--- src/rtl/mul_unit.sv ---
// mul_unit: sequential radix-2 shift-add multiplier, signed or unsigned.
// One operation takes 33 cycles after acceptance: 32 add/shift iterations
// on operand magnitudes, then one cycle to apply the sign and publish hi/lo.
module mul_unit #(
   parameter int WIDTH = 32
) (
   input  logic             clk,
   input  logic             rst_n,
   input  logic             start,
   input  logic             is_signed,
   input  logic [WIDTH-1:0] A,
   input  logic [WIDTH-1:0] B,
   output logic             busy,
   output logic             done,
   output logic [WIDTH-1:0] hi,
   output logic [WIDTH-1:0] lo
);

   localparam int CNT_W = $clog2(WIDTH);
   localparam logic [CNT_W-1:0]   CNT_ONE  = CNT_W'(1);
   localparam logic [CNT_W-1:0]   CNT_LAST = CNT_W'(WIDTH - 1);
   localparam logic [WIDTH-1:0]   OP_ONE   = WIDTH'(1);
   localparam logic [2*WIDTH-1:0] PROD_ONE = (2 * WIDTH)'(1);

   typedef enum logic [1:0] {
      IDLE,
      RUN,
      SIGN
   } state_t;

   state_t               state_q;
   state_t               state_d;
   logic [2*WIDTH-1:0]   acc;
   logic [2*WIDTH-1:0]   mcand;
   logic [WIDTH-1:0]     mplier;
   logic [CNT_W-1:0]     cnt;
   logic                 neg;
   logic [WIDTH-1:0]     mag_a;
   logic [WIDTH-1:0]     mag_b;

   // The most negative operand negates to itself, which is exactly its
   // magnitude when read back as an unsigned value.
   assign mag_a = (is_signed && A[WIDTH-1]) ? (~A + OP_ONE) : A;
   assign mag_b = (is_signed && B[WIDTH-1]) ? (~B + OP_ONE) : B;

   assign busy = (state_q != IDLE);

   // State register; reset wins over any start on the same edge.
   always_ff @(posedge clk) begin
      // NOTE: sequential state uses non-blocking assignments so every
      // register samples pre-edge values, independent of statement order.
      if (!rst_n) state_q <= IDLE;
      else        state_q <= state_d;
   end

   // Next-state logic: accept in IDLE, iterate in RUN, one cycle in SIGN.
   always_comb begin
      // NOTE: default assignment first so no path leaves state_d unassigned,
      // which would otherwise infer a latch.
      state_d = state_q;
      unique case (state_q)
         IDLE:    if (start) state_d = RUN;
         RUN:     if (cnt == CNT_LAST) state_d = SIGN;
         SIGN:    state_d = IDLE;
         default: state_d = IDLE;
      endcase
   end

   // Datapath: latch operands, accumulate partial products, publish result.
   always_ff @(posedge clk) begin
      // NOTE: every datapath register is reset here (no memories involved),
      // so an aborted operation leaves no stale result on hi/lo.
      if (!rst_n) begin
         acc    <= '0;
         mcand  <= '0;
         mplier <= '0;
         cnt    <= '0;
         neg    <= 1'b0;
         done   <= 1'b0;
         hi     <= '0;
         lo     <= '0;
      end else begin
         done <= 1'b0;
         unique case (state_q)
            IDLE: begin
               if (start) begin
                  mcand  <= {{WIDTH{1'b0}}, mag_a};
                  mplier <= mag_b;
                  neg    <= is_signed & (A[WIDTH-1] ^ B[WIDTH-1]);
                  acc    <= '0;
                  cnt    <= '0;
               end
            end
            RUN: begin
               if (mplier[0]) acc <= acc + mcand;
               mcand  <= mcand << 1;
               mplier <= mplier >> 1;
               cnt    <= cnt + CNT_ONE;
            end
            SIGN: begin
               {hi, lo} <= neg ? (~acc + PROD_ONE) : acc;
               done     <= 1'b1;
            end
            default: ;
         endcase
      end
   end

endmodule
--- config.mk ---
export PLATFORM = ihp-sg13g2
export DESIGN_NAME = mul_unit
export DESIGN_NICKNAME = d
export VERILOG_FILES = /design/src/rtl/mul_unit.sv
export SDC_FILE = /design/constraint.sdc
export NUM_CORES = 1
export LEC_CHECK = 0
export BUFFER_PORTS_ARGS = -buffer_cell sg13g2_buf_2
export CAP_MARGIN = 20
export CELL_PAD_IN_SITES_DETAIL_PLACEMENT = 1
export CELL_PAD_IN_SITES_GLOBAL_PLACEMENT = 1
export CORE_ASPECT_RATIO = 1.75
export CORE_UTILIZATION = 52
export DETAILED_ROUTE_END_ITERATION = 10
export MAX_ROUTING_LAYER = Metal4
export PLACE_DENSITY_LB_ADDON = 0.1
export SYNTH_ARGS = -nofsm -noshare
export SYNTH_HDL_FRONTEND = slang
export SYNTH_SLANG_ARGS = --single-unit
--- constraint.sdc ---
create_clock -name clk -period 5.9 [get_ports clk]
set_clock_uncertainty 0.15 [all_clocks]
set_input_delay 1.475 -clock clk [delete_from_list [all_inputs] [get_ports clk]]
set_output_delay 1.475 -clock clk [all_outputs]
set_load 0.02 [all_outputs]
==> results of run 1 <==
[sequential cells by signal, indices dropped and copies added, names as in the netlist]
| signal | flops |
|---|---|
| acc | 64 |
| cnt | 5 |
| done | 1 |
| hi | 32 |
| lo | 32 |
| mcand | 64 |
| mplier | 32 |
| neg | 1 |
| state_q | 2 |
[kinds of logic after synthesis]
| family | after synthesis | synth area share [%] |
|---|---|---|
| AOI/OAI and AO/OA | 662 | 21.7 |
| muxes | 4 | 0.306 |
| buffers and inverters | 397 | 9.24 |
| DFF | 233 | 37.7 |
| other | 1 | 0.0240 |
| and+or+nand+nor | 721 | 21.0 |
| xor gates and xnor gates | 210 | 10.1 |
[placed cells by master, fill, tap and decap left out, drive strengths merged]
cell    instances
nor3           42
or4             6
xor2           93
nor2b          20
or2            33
tiehi         233
nand3b         17
and3           14
mux4            1
a221oi         23
o21ai         271
or3            27
a21o           85
and4            5
a22oi          69
buf           330
a21oi         214
and2           94
nor4           29
nand2b         20
nand2         231
xnor2         117
inv           119
nand3          32
nor2          135
mux2            3
dfrbpq        233
nand4          16
[synthesized netlist by cell type]
cell type / instances / share of area, %
o21ai_1: 271 / 8.1
buf_1: 253 / 6.1
dfrbpq_1: 233 / 38
nand2_1: 231 / 5.5
a21oi_1: 214 / 6.4
nor2_1: 135 / 3.2
inv_1: 117 / 2.1
xnor2_1: 117 / 5.6
and2_1: 94 / 2.8
xor2_1: 93 / 4.5
a21o_1: 85 / 3.6
a22oi_1: 69 / 2.5
nor3_1: 39 / 1.2
or2_1: 33 / 0.99
nand3_1: 32 / 0.96
or3_1: 27 / 1.1
a221oi_1: 23 / 1.1
nor2b_1: 20 / 0.60
nand2b_1: 19 / 0.57
nor4_1: 19 / 0.68
nand3b_1: 17 / 0.71
buf_2: 16 / 0.48
nand4_1: 16 / 0.58
and3_1: 14 / 0.59
nor4_2: 10 / 0.72
buf_4: 7 / 0.34
or4_1: 6 / 0.29
and4_1: 5 / 0.24
buf_8: 3 / 0.23
mux2_1: 3 / 0.18
nor3_2: 3 / 0.16
inv_2: 1 / 0.024
mux4_1: 1 / 0.13
nand2b_2: 1 / 0.048
tiehi: 1 / 0.024
[through the flow]
stage | worst slack, ns | cell area [um2] | cells | power, mW | util [%]
6_report | 1.84 | 34100 | 2512 | 4.09 | 59.0
5_1_grt | 1.62 | 34100 | 2512 | 4.21 | 59.0
4_1_cts | 1.92 | 34100 | 2512 | 4.10 | 59.0
3_5_place_dp | 1.62 | 32200 | 2469 | 2.56 | 55.7
3_3_place_gp | 1.72 | 32200 | 2469 | 2.55 | 55.7
2_1_floorplan | 2.19 | 32000 | 2460 | 2.47 | -
[power by group through the flow]
stage,logic (mW),clock network [mW],registers (mW)
floorplan,0.256,0,2.22
global placement,0.303,0,2.25
detailed placement,0.314,0,2.25
CTS,0.316,1.55,2.23
global route,0.358,1.62,2.24
finish,0.318,1.54,2.23
[worst max-delay path, stage by stage]
cell      delay (ns)
buf_2           0.09
nor4_2          0.20
nand4_1         0.26
nor4_2          0.23
nand4_1         0.27
nor4_2          0.33
nand3b_1        0.24
or4_1           0.27
nor4_2          0.16
inv_2           0.07
nor3_2          0.11
nor2_1          0.07
xnor2_1         0.09
a21oi_1         0.08
a21o_1          0.11
[layer usage]
metal | track usage, % | wire length, um | part of all wire, %
Metal5 | - | 0 | 0
Metal4 | 0.488 | 2930 | 4.3
Metal3 | 14.5 | 24200 | 36
Metal2 | 33.3 | 40300 | 60
[layout make-up]
cell class                 count  area, um2  share of cell area [%]
timing repair buffer         288       2330                    6.84
sequential                   233      11400                    33.5
tie                          233       1690                    4.96
multi-input combinational   1597      16100                    47.2
clock inverter                 1       5.44                  0.0160
clock buffer                  42       1910                    5.59
inverter                     118        644                    1.89
[worst paths after layout]
kind	slack (ns)	depth (start not counted)	to	startpoint
worst max-delay path	1.84	15	mplier[29]	B[0]
worst min-delay path	0.14	2	hi[12]	hi[12]
worst max register to register	2.57	14	acc[42]	acc[0]
worst min register to register	0.14	2	hi[12]	hi[12]
==> metrics.txt, run 1 <==
Mapped Cells 2,228; Hold-fix buffers, CTS 0; via count 15,332; pins over their fanout limit 0; DPL Wire Length 53,900 um; Netlist Area Pre-Place 30,300 um2; HP Class flop to flop; worst slew pin tran 0.593 ns; sequential-to-total area share from yosys stat 37.7%; initial antenna violation count 0; Core Footprint 57,800 um2; residual DRC count 0; setup bufs post-CTS 0; detailed-router iteration count before antenna repair 5; Slew HR 76.4%; Max-cap violations 0; root buffer cell buf_16; Total Wirelength 67,400 um; port buffer count 133; Fmax 0.246 GHz; Reg power frac 54.6%; DR WL/cell 26.8 um; clk sinks 233; synthesized area per cell 13.6 um2; Tcrit/Tclk final 68.8%; # rows 84; outcome complete, no violations; Clock Pin Slew Worst Setup and Hold Paths 0.02 ns; Total Nets Final 2,578; Setup-failing EPs final 0; Die W 217 um; P_sw 0.744 mW; post_cts resized 0; CTS tree built; CTS buffer count 39; number of global-route vias before repair 15,477; Comb pwr share 7.8%; synth unique cells 35; worst skew pair latency 0.27 ns; WHS 0.140 ns; 1st-iter DRT viols 1,025; Max Fanout on Critical Path 5; Net Sw Frac 18.2%; critical path class input port to flop; tapcell count 0; Syn. warnings 1; VDD IR-drop max 4110 uV; CP Launch Type input port; flops & latches, synth 233; Pint 3.34 mW; pwr dens 120 nW/um2; Avg Vias per Cell 6.10; starting density of the core 52.4%; CTS max path bufs 3; Die Area 77,000 um2; IO Count 134; Routed Antenna Nets 0; Clock Power Share 37.7%; CP required 5.90 ns; RSZ-0062 raised after global routing false; first-pass GRT wire length 106,000 um; grt total ovfl 0; Pleak 1370 nW; setup TNS 0 ns; Layout area overhead 12.5%; largest net degree at the start of global routing 9; endpoints failing hold 0; total track usage 15.9%; Pins Over Slew Limit 0; layout cell share with drive strength beyond 1 7.56%; CP endpoint kind flop; H-tree levels 3; Final min period 4.06 ns; fill cell total of the finished layout 4,158; Die H 354 um; critical path arrival 4.06 ns; GP Congestion 0.639; ANT cells 0
(Power assumes the default switching activity.)
==> inputs of run 2 (changes only) <==
- CORE_UTILIZATION: 52 -> 48
- clock period: 5.9 -> 4.1 ns (I/O delays scaled with it)
==> run 2 against run 1 <==
  * Hold slack worse by 0.0041 ns
  * Cell area about the same
  * Clock-buffer cell count unchanged
  * First-iteration DRC count down 7.1%
  * Critical path depth unchanged
  * Critical endpoint is now mplier[31]
  * Die area up 7.2%
==> metrics.txt, run 2 (synthesis results as in run 1) <==
post_cts resized 0 (unchanged); max incr delay on CP 0.28 ns (was 0.33 ns); critical path's top delay family simple AND/OR/NAND/NOR gates (unchanged); Slew HR 71.9% (was 76.4%); Total Wirelength 67,700 um (was 67,400 um); Max-cap violations 0 (unchanged); CP required 4.09 ns (was 5.90 ns); Hold-fix buffers, CTS 0 (unchanged); CTS buffer count 39 (unchanged); CP Launch Type input port (unchanged); grt total ovfl 0 (unchanged); Die H 367 um (was 354 um); Tot Pwr 5.90 mW (was 4.09 mW); worst slack, placed 0.288 ns (was 1.62 ns); worst slew pin tran 0.704 ns (was 0.593 ns); number of global-route vias before repair 15,428 (was 15,477); Tcrit/Tclk final 85.8%; IO Count 134 (unchanged); Die W 225 um (was 217 um); DR WL Metal3 24,400 um (was 24,200 um); Non-Filler Instances 2,511 (was 2,512); Setup-failing EPs final 0 (unchanged); setup bufs post-CTS 0 (unchanged); starting density of the core 48.6% (was 52.4%); endpoints failing hold 0 (unchanged); DR WL/cell 26.9 um (was 26.8 um); largest net degree at the start of global routing 9 (unchanged); Post-Place Cells 2,468 (was 2,469); 1st-iter DRT viols 952 (was 1,025); pwr dens 173 nW/um2 (was 120 nW/um2); Pins Over Slew Limit 0 (unchanged); P_sw 1.08 mW (was 0.744 mW); GP Congestion 0.652 (was 0.639); Final min period 3.52 ns; Top Registers acc x64, mcand x64 (unchanged); Critical path buffers and inverters 2 (unchanged); # rows 87 (was 84); pins over their fanout limit 0 (unchanged); Core Footprint 62,400 um2 (was 57,800 um2); total track usage 14.7% (was 15.9%); RSZ-0062 raised after global routing false (unchanged); critical path class input port to flop (unchanged); clk sinks 233 (unchanged); VDD IR-drop max 4350 uV (was 4110 uV); Pint 4.81 mW (was 3.34 mW); layout cell share with drive strength beyond 1 7.57% (was 7.56%); Avg Vias per Cell 6.04 (was 6.10); commonest cells after routing, fill and taps aside o21ai_1 (271), dfrbpq_1 (233), tiehi (233) (unchanged); commonest non-fill, non-tap cell in the layout o21ai_1 (unchanged); CP cell instances buf_2, nor4_2, nand4_1, nor4_2, nand4_1, nor4_2, nand3b_1, or4_1, nor4_2, inv_2, nor3_2, nand2b_2, o21ai_1, nand3_1, nand2_1 (was buf_2, nor4_2, nand4_1, nor4_2, nand4_1, nor4_2, nand3b_1, or4_1, nor4_2, inv_2, nor3_2, nor2_1, xnor2_1, a21oi_1, a21o_1); final core occ 54.6% (was 59.0%); H-tree levels 3 (unchanged); setup TNS 0 ns (unchanged); Net Sw Frac 18.4% (was 18.2%); Metal4 wire length 2510 um (was 2930 um); critical path arrival 3.51 ns (was 4.06 ns); Reg power frac 54.5% (was 54.6%); Clock Pin Slew Worst Setup and Hold Paths 0.03 ns (was 0.02 ns); Total Nets Final 2,577 (was 2,578); Worst path slowest cell nor4_2 (unchanged); Fmax 0.284 GHz; DPL Wire Length 54,700 um (was 53,900 um); Pleak 1690 nW (was 1370 nW); Max Fanout on Critical Path 5 (unchanged); port buffer count 133 (unchanged); Comb pwr share 7.8% (about the same); Die Area 82,600 um2 (was 77,000 um2); Clock Power Share 37.8% (was 37.7%); Routed Antenna Nets 0 (unchanged); HP Class flop to flop (unchanged); CTS max path bufs 3 (unchanged); root buffer cell buf_16 (unchanged); WL Metal2 40,700 um (was 40,300 um); detailed-router iteration count before antenna repair 5 (unchanged); crit path setup slack, layout 0.581 ns (was 1.84 ns); initial antenna violation count 0 (unchanged); outcome complete, no violations (unchanged); CP endpoint kind flop (unchanged); CP dominant cell by count nor4_2 (unchanged); CTS tree built (unchanged); ANT cells 0 (unchanged); first-pass GRT wire length 106,000 um (about the same); tapcell count 0 (unchanged); residual DRC count 0 (unchanged); via count 15,176 (was 15,332); Layout area overhead 12.4% (was 12.5%); worst skew pair latency 0.27 ns (about the same)
run 2: changes by cell type in the layout (fill, tap and decap cells not counted), sizes merged:
cell	delta
buf	-1
run 2: stage by stage:
| stage | cell area, um2 | hold WS (ns) |
|---|---|---|
| 2_1_floorplan | 32000 | 0.111 |
| 3_5_place_dp | 32100 | 0.136 |
| 4_1_cts | 34100 | 0.143 |
| 6_report | 34100 | 0.136 |
| 3_3_place_gp | 32100 | 0.128 |
| 5_1_grt | 34100 | 0.156 |
run 2: worst paths after layout:
path	slack, ns	depth (start not counted)	start	end
max	0.58	15	B[0]	mplier[31]
min	0.14	2	lo[28]	lo[28]
max reg2reg	0.67	15	acc[0]	hi[10]
min reg2reg	0.14	2	lo[28]	lo[28]
run 2: power by group through the flow:
stage	Clock, mW	Combinational, mW	Sequential [mW]
3_3_place_gp	0	0.438	3.23
6_report	2.23	0.458	3.21
5_1_grt	2.34	0.514	3.22
3_5_place_dp	0	0.452	3.24
4_1_cts	2.25	0.455	3.21
2_1_floorplan	0	0.369	3.19
run 2: worst reg2reg max path, delay by kind of cell, from the launching register on:
kind	cells	stage delay, ns
xor+xnor	1	0.10
buf+inv	1	0.16
compound gates	1	0.10
flops	1	0.21
simple gates	12	2.60
run 2: final cells by class:
class	instances	area [um2]
repair buffers	287	2320
flip-flops and latches	233	11400
tie cells	233	1690
inverters	118	644
multi-input cells	1597	16100
clock buffers	42	1910
fillers	4408	28300
clock inverters	1	5.44
run 2: per-layer routing:
metal   share of wire, %  track usage [%]
Metal4               3.7            0.480
Metal5                 0                -
Metal3                36             13.6
Metal2                60             30.4
==> inputs of run 3 (changes only) <==
- PLACE_DENSITY: not set -> 0.85
- PLACE_DENSITY_LB_ADDON: 0.1 -> not set
==> run 3 against run 2 <==
  * Flip-flop and latch count unchanged
  * Sequential share of layout area about the same
  * Total power barely moved
  * Routed wire length up 2.1%
  * Die area stayed put
  * Final cell count about the same
  * Critical path depth unchanged
  * Critical path type unchanged
  * Utilization hardly changed
==> metrics.txt, run 3 (synthesis results as in run 1) <==
via count 15,536 (was 15,176); grt total ovfl 0 (unchanged); Die H 367 um (unchanged); Pins Over Slew Limit 0 (unchanged); critical path arrival 3.49 ns (was 3.51 ns); CTS tree built (unchanged); CP Launch Type input port (unchanged); post_cts resized 0 (unchanged); GRT Max-Usage Layer Metal2 (unchanged); clk sinks 233 (unchanged); Pleak 1670 nW (was 1690 nW); Total Wirelength 69,100 um (was 67,700 um); Die W 225 um (unchanged); RR Startpoint acc[1] (was acc[0]); WP depth 15 (unchanged); Worst path slowest cell nand4_1 (was nor4_2); pwr dens 173 nW/um2 (about the same); RSZ-0062 raised after global routing false (unchanged); setup bufs post-CTS 0 (unchanged); total track usage 15.0% (was 14.7%); tapcell count 0 (unchanged); commonest cells after routing, fill and taps aside o21ai_1 (271), dfrbpq_1 (233), tiehi (233) (unchanged); critical path's top delay family simple AND/OR/NAND/NOR gates (unchanged); Setup-failing EPs final 0 (unchanged); GP Congestion 0.643 (was 0.652); DPL Wire Length 54,900 um (was 54,700 um); grt Metal2 use 31.6% (was 30.4%); layout cell share with drive strength beyond 1 7.56% (was 7.57%); Hold-fix buffers, CTS 0 (unchanged); Layout area overhead 12.5% (was 12.4%); detailed-router iteration count before antenna repair 5 (unchanged); worst-case reg-to-reg path depth 13 (was 15); CP required 4.09 ns (about the same); worst slew pin tran 0.505 ns (was 0.704 ns); VDD IR-drop max 8890 uV (was 4350 uV); WHS 0.141 ns (was 0.136 ns); Max-cap violations 0 (unchanged); Total Nets Final 2,579 (was 2,577); first-pass GRT wire length 108,000 um (was 106,000 um); Worst setup endpoint mplier[29] (was mplier[31]); CP cell instances buf_2, nor4_2, nand4_1, nor4_2, nand4_1, nor4_2, nand3b_1, or4_1, nor4_2, inv_2, nor3_2, nor2_1, xnor2_1, a21oi_1, a21o_1 (was buf_2, nor4_2, nand4_1, nor4_2, nand4_1, nor4_2, nand3b_1, or4_1, nor4_2, inv_2, nor3_2, nand2b_2, o21ai_1, nand3_1, nand2_1); critical path class input port to flop (unchanged); max incr delay on CP 0.27 ns (was 0.28 ns); Slew HR 79.9% (was 71.9%); Fmax 0.286 GHz (was 0.284 GHz); HP Class flop to flop (unchanged); Metal3 Use GR 13.6% (about the same); endpoints failing hold 0 (unchanged); number of global-route vias before repair 15,382 (was 15,428); 1st-iter DRT viols 927 (was 952); GR Util Metal4 0.355% (was 0.480%); Die Area 82,600 um2 (unchanged); commonest non-fill, non-tap cell in the layout o21ai_1 (unchanged); ANT cells 0 (unchanged); CTS buffer count 39 (unchanged); Clock Pin Slew Worst Setup and Hold Paths 0.02 ns (was 0.03 ns); Top Registers acc x64, mcand x64 (unchanged); crit path setup slack, layout 0.605 ns (was 0.581 ns); Critical path buffers and inverters 2 (unchanged); starting density of the core 48.6% (unchanged); H-tree levels 3 (unchanged); residual DRC count 0 (unchanged); IO Count 134 (unchanged); pins over their fanout limit 0 (unchanged); CP endpoint kind flop (unchanged); port buffer count 133 (unchanged); # rows 87 (unchanged); Max Fanout on Critical Path 5 (unchanged); Tcrit/Tclk final 85.2% (was 85.8%); Final min period 3.49 ns (was 3.52 ns); initial antenna violation count 0 (unchanged); outcome complete, no violations (unchanged); Critical Path Source B[0] (unchanged); CP dominant cell by count nor4_2 (unchanged); CTS max path bufs 3 (unchanged); worst slack, placed 0.374 ns (was 0.288 ns); DR WL/cell 27.5 um (was 26.9 um); Core Footprint 62,400 um2 (unchanged); root buffer cell buf_16 (unchanged); largest net degree at the start of global routing 9 (unchanged); worst skew pair latency 0.27 ns (about the same); Routed Antenna Nets 0 (unchanged); Avg Vias per Cell 6.18 (was 6.04); FF-to-FF End hi[16] (was hi[10]); setup TNS 0 ns (unchanged); R2R Setup Slk 0.77 ns (was 0.67 ns)
run 3: per-layer routing:
metal | vias up | routed length, um
Metal4 | 0 | 3170
Metal2 | 7168 | 41100
Metal5 | - | 0
Metal1 | 7961 | -
Metal3 | 407 | 24800
run 3: worst min-delay path: stages, from the launching register on:
cell and delay, ns:
dfrbpq_1 0.17, nand3_1 0.04, o21ai_1 0.04
run 3: how the worst min path moves through the flow:
| stage | startpoint | slack, ns | depth (start not counted) | end |
|---|---|---|---|---|
| CTS | lo[28] | 0.14 | 2 | lo[28] |
| finish | lo[28] | 0.14 | 2 | lo[28] |
| global placement | mplier[31] | 0.13 | 2 | mplier[31] |
| global route | lo[28] | 0.17 | 2 | lo[28] |
| detailed placement | lo[28] | 0.13 | 2 | lo[28] |
| floorplan | mplier[31] | 0.11 | 2 | mplier[31] |
run 3: layout make-up:
| type | instances | area (um2) |
|---|---|---|
| Multi-Input combinational cell | 1597 | 16100 |
| Tie cell | 233 | 1690 |
| Inverter | 118 | 644 |
| Clock inverter | 1 | 5.44 |
| Sequential cell | 233 | 11400 |
| Timing Repair Buffer | 289 | 2340 |
| Clock buffer | 42 | 1910 |
| Fill cell | 4454 | 28300 |
run 3: per-stage QoR:
stage	power (mW)	util, %	std cells	area (um2)
4_1_cts	5.92	54.6	2513	34100
3_5_place_dp	3.69	51.6	2470	32200
5_1_grt	6.07	54.6	2513	34100
6_report	5.91	54.6	2513	34100
2_1_floorplan	3.56	-	2460	32000
3_3_place_gp	3.67	51.6	2470	32200
run 3: power by group:
group	switching, mW	internal, mW
registers	0.0529	3.16
clock network	0.736	1.49
logic	0.300	0.164
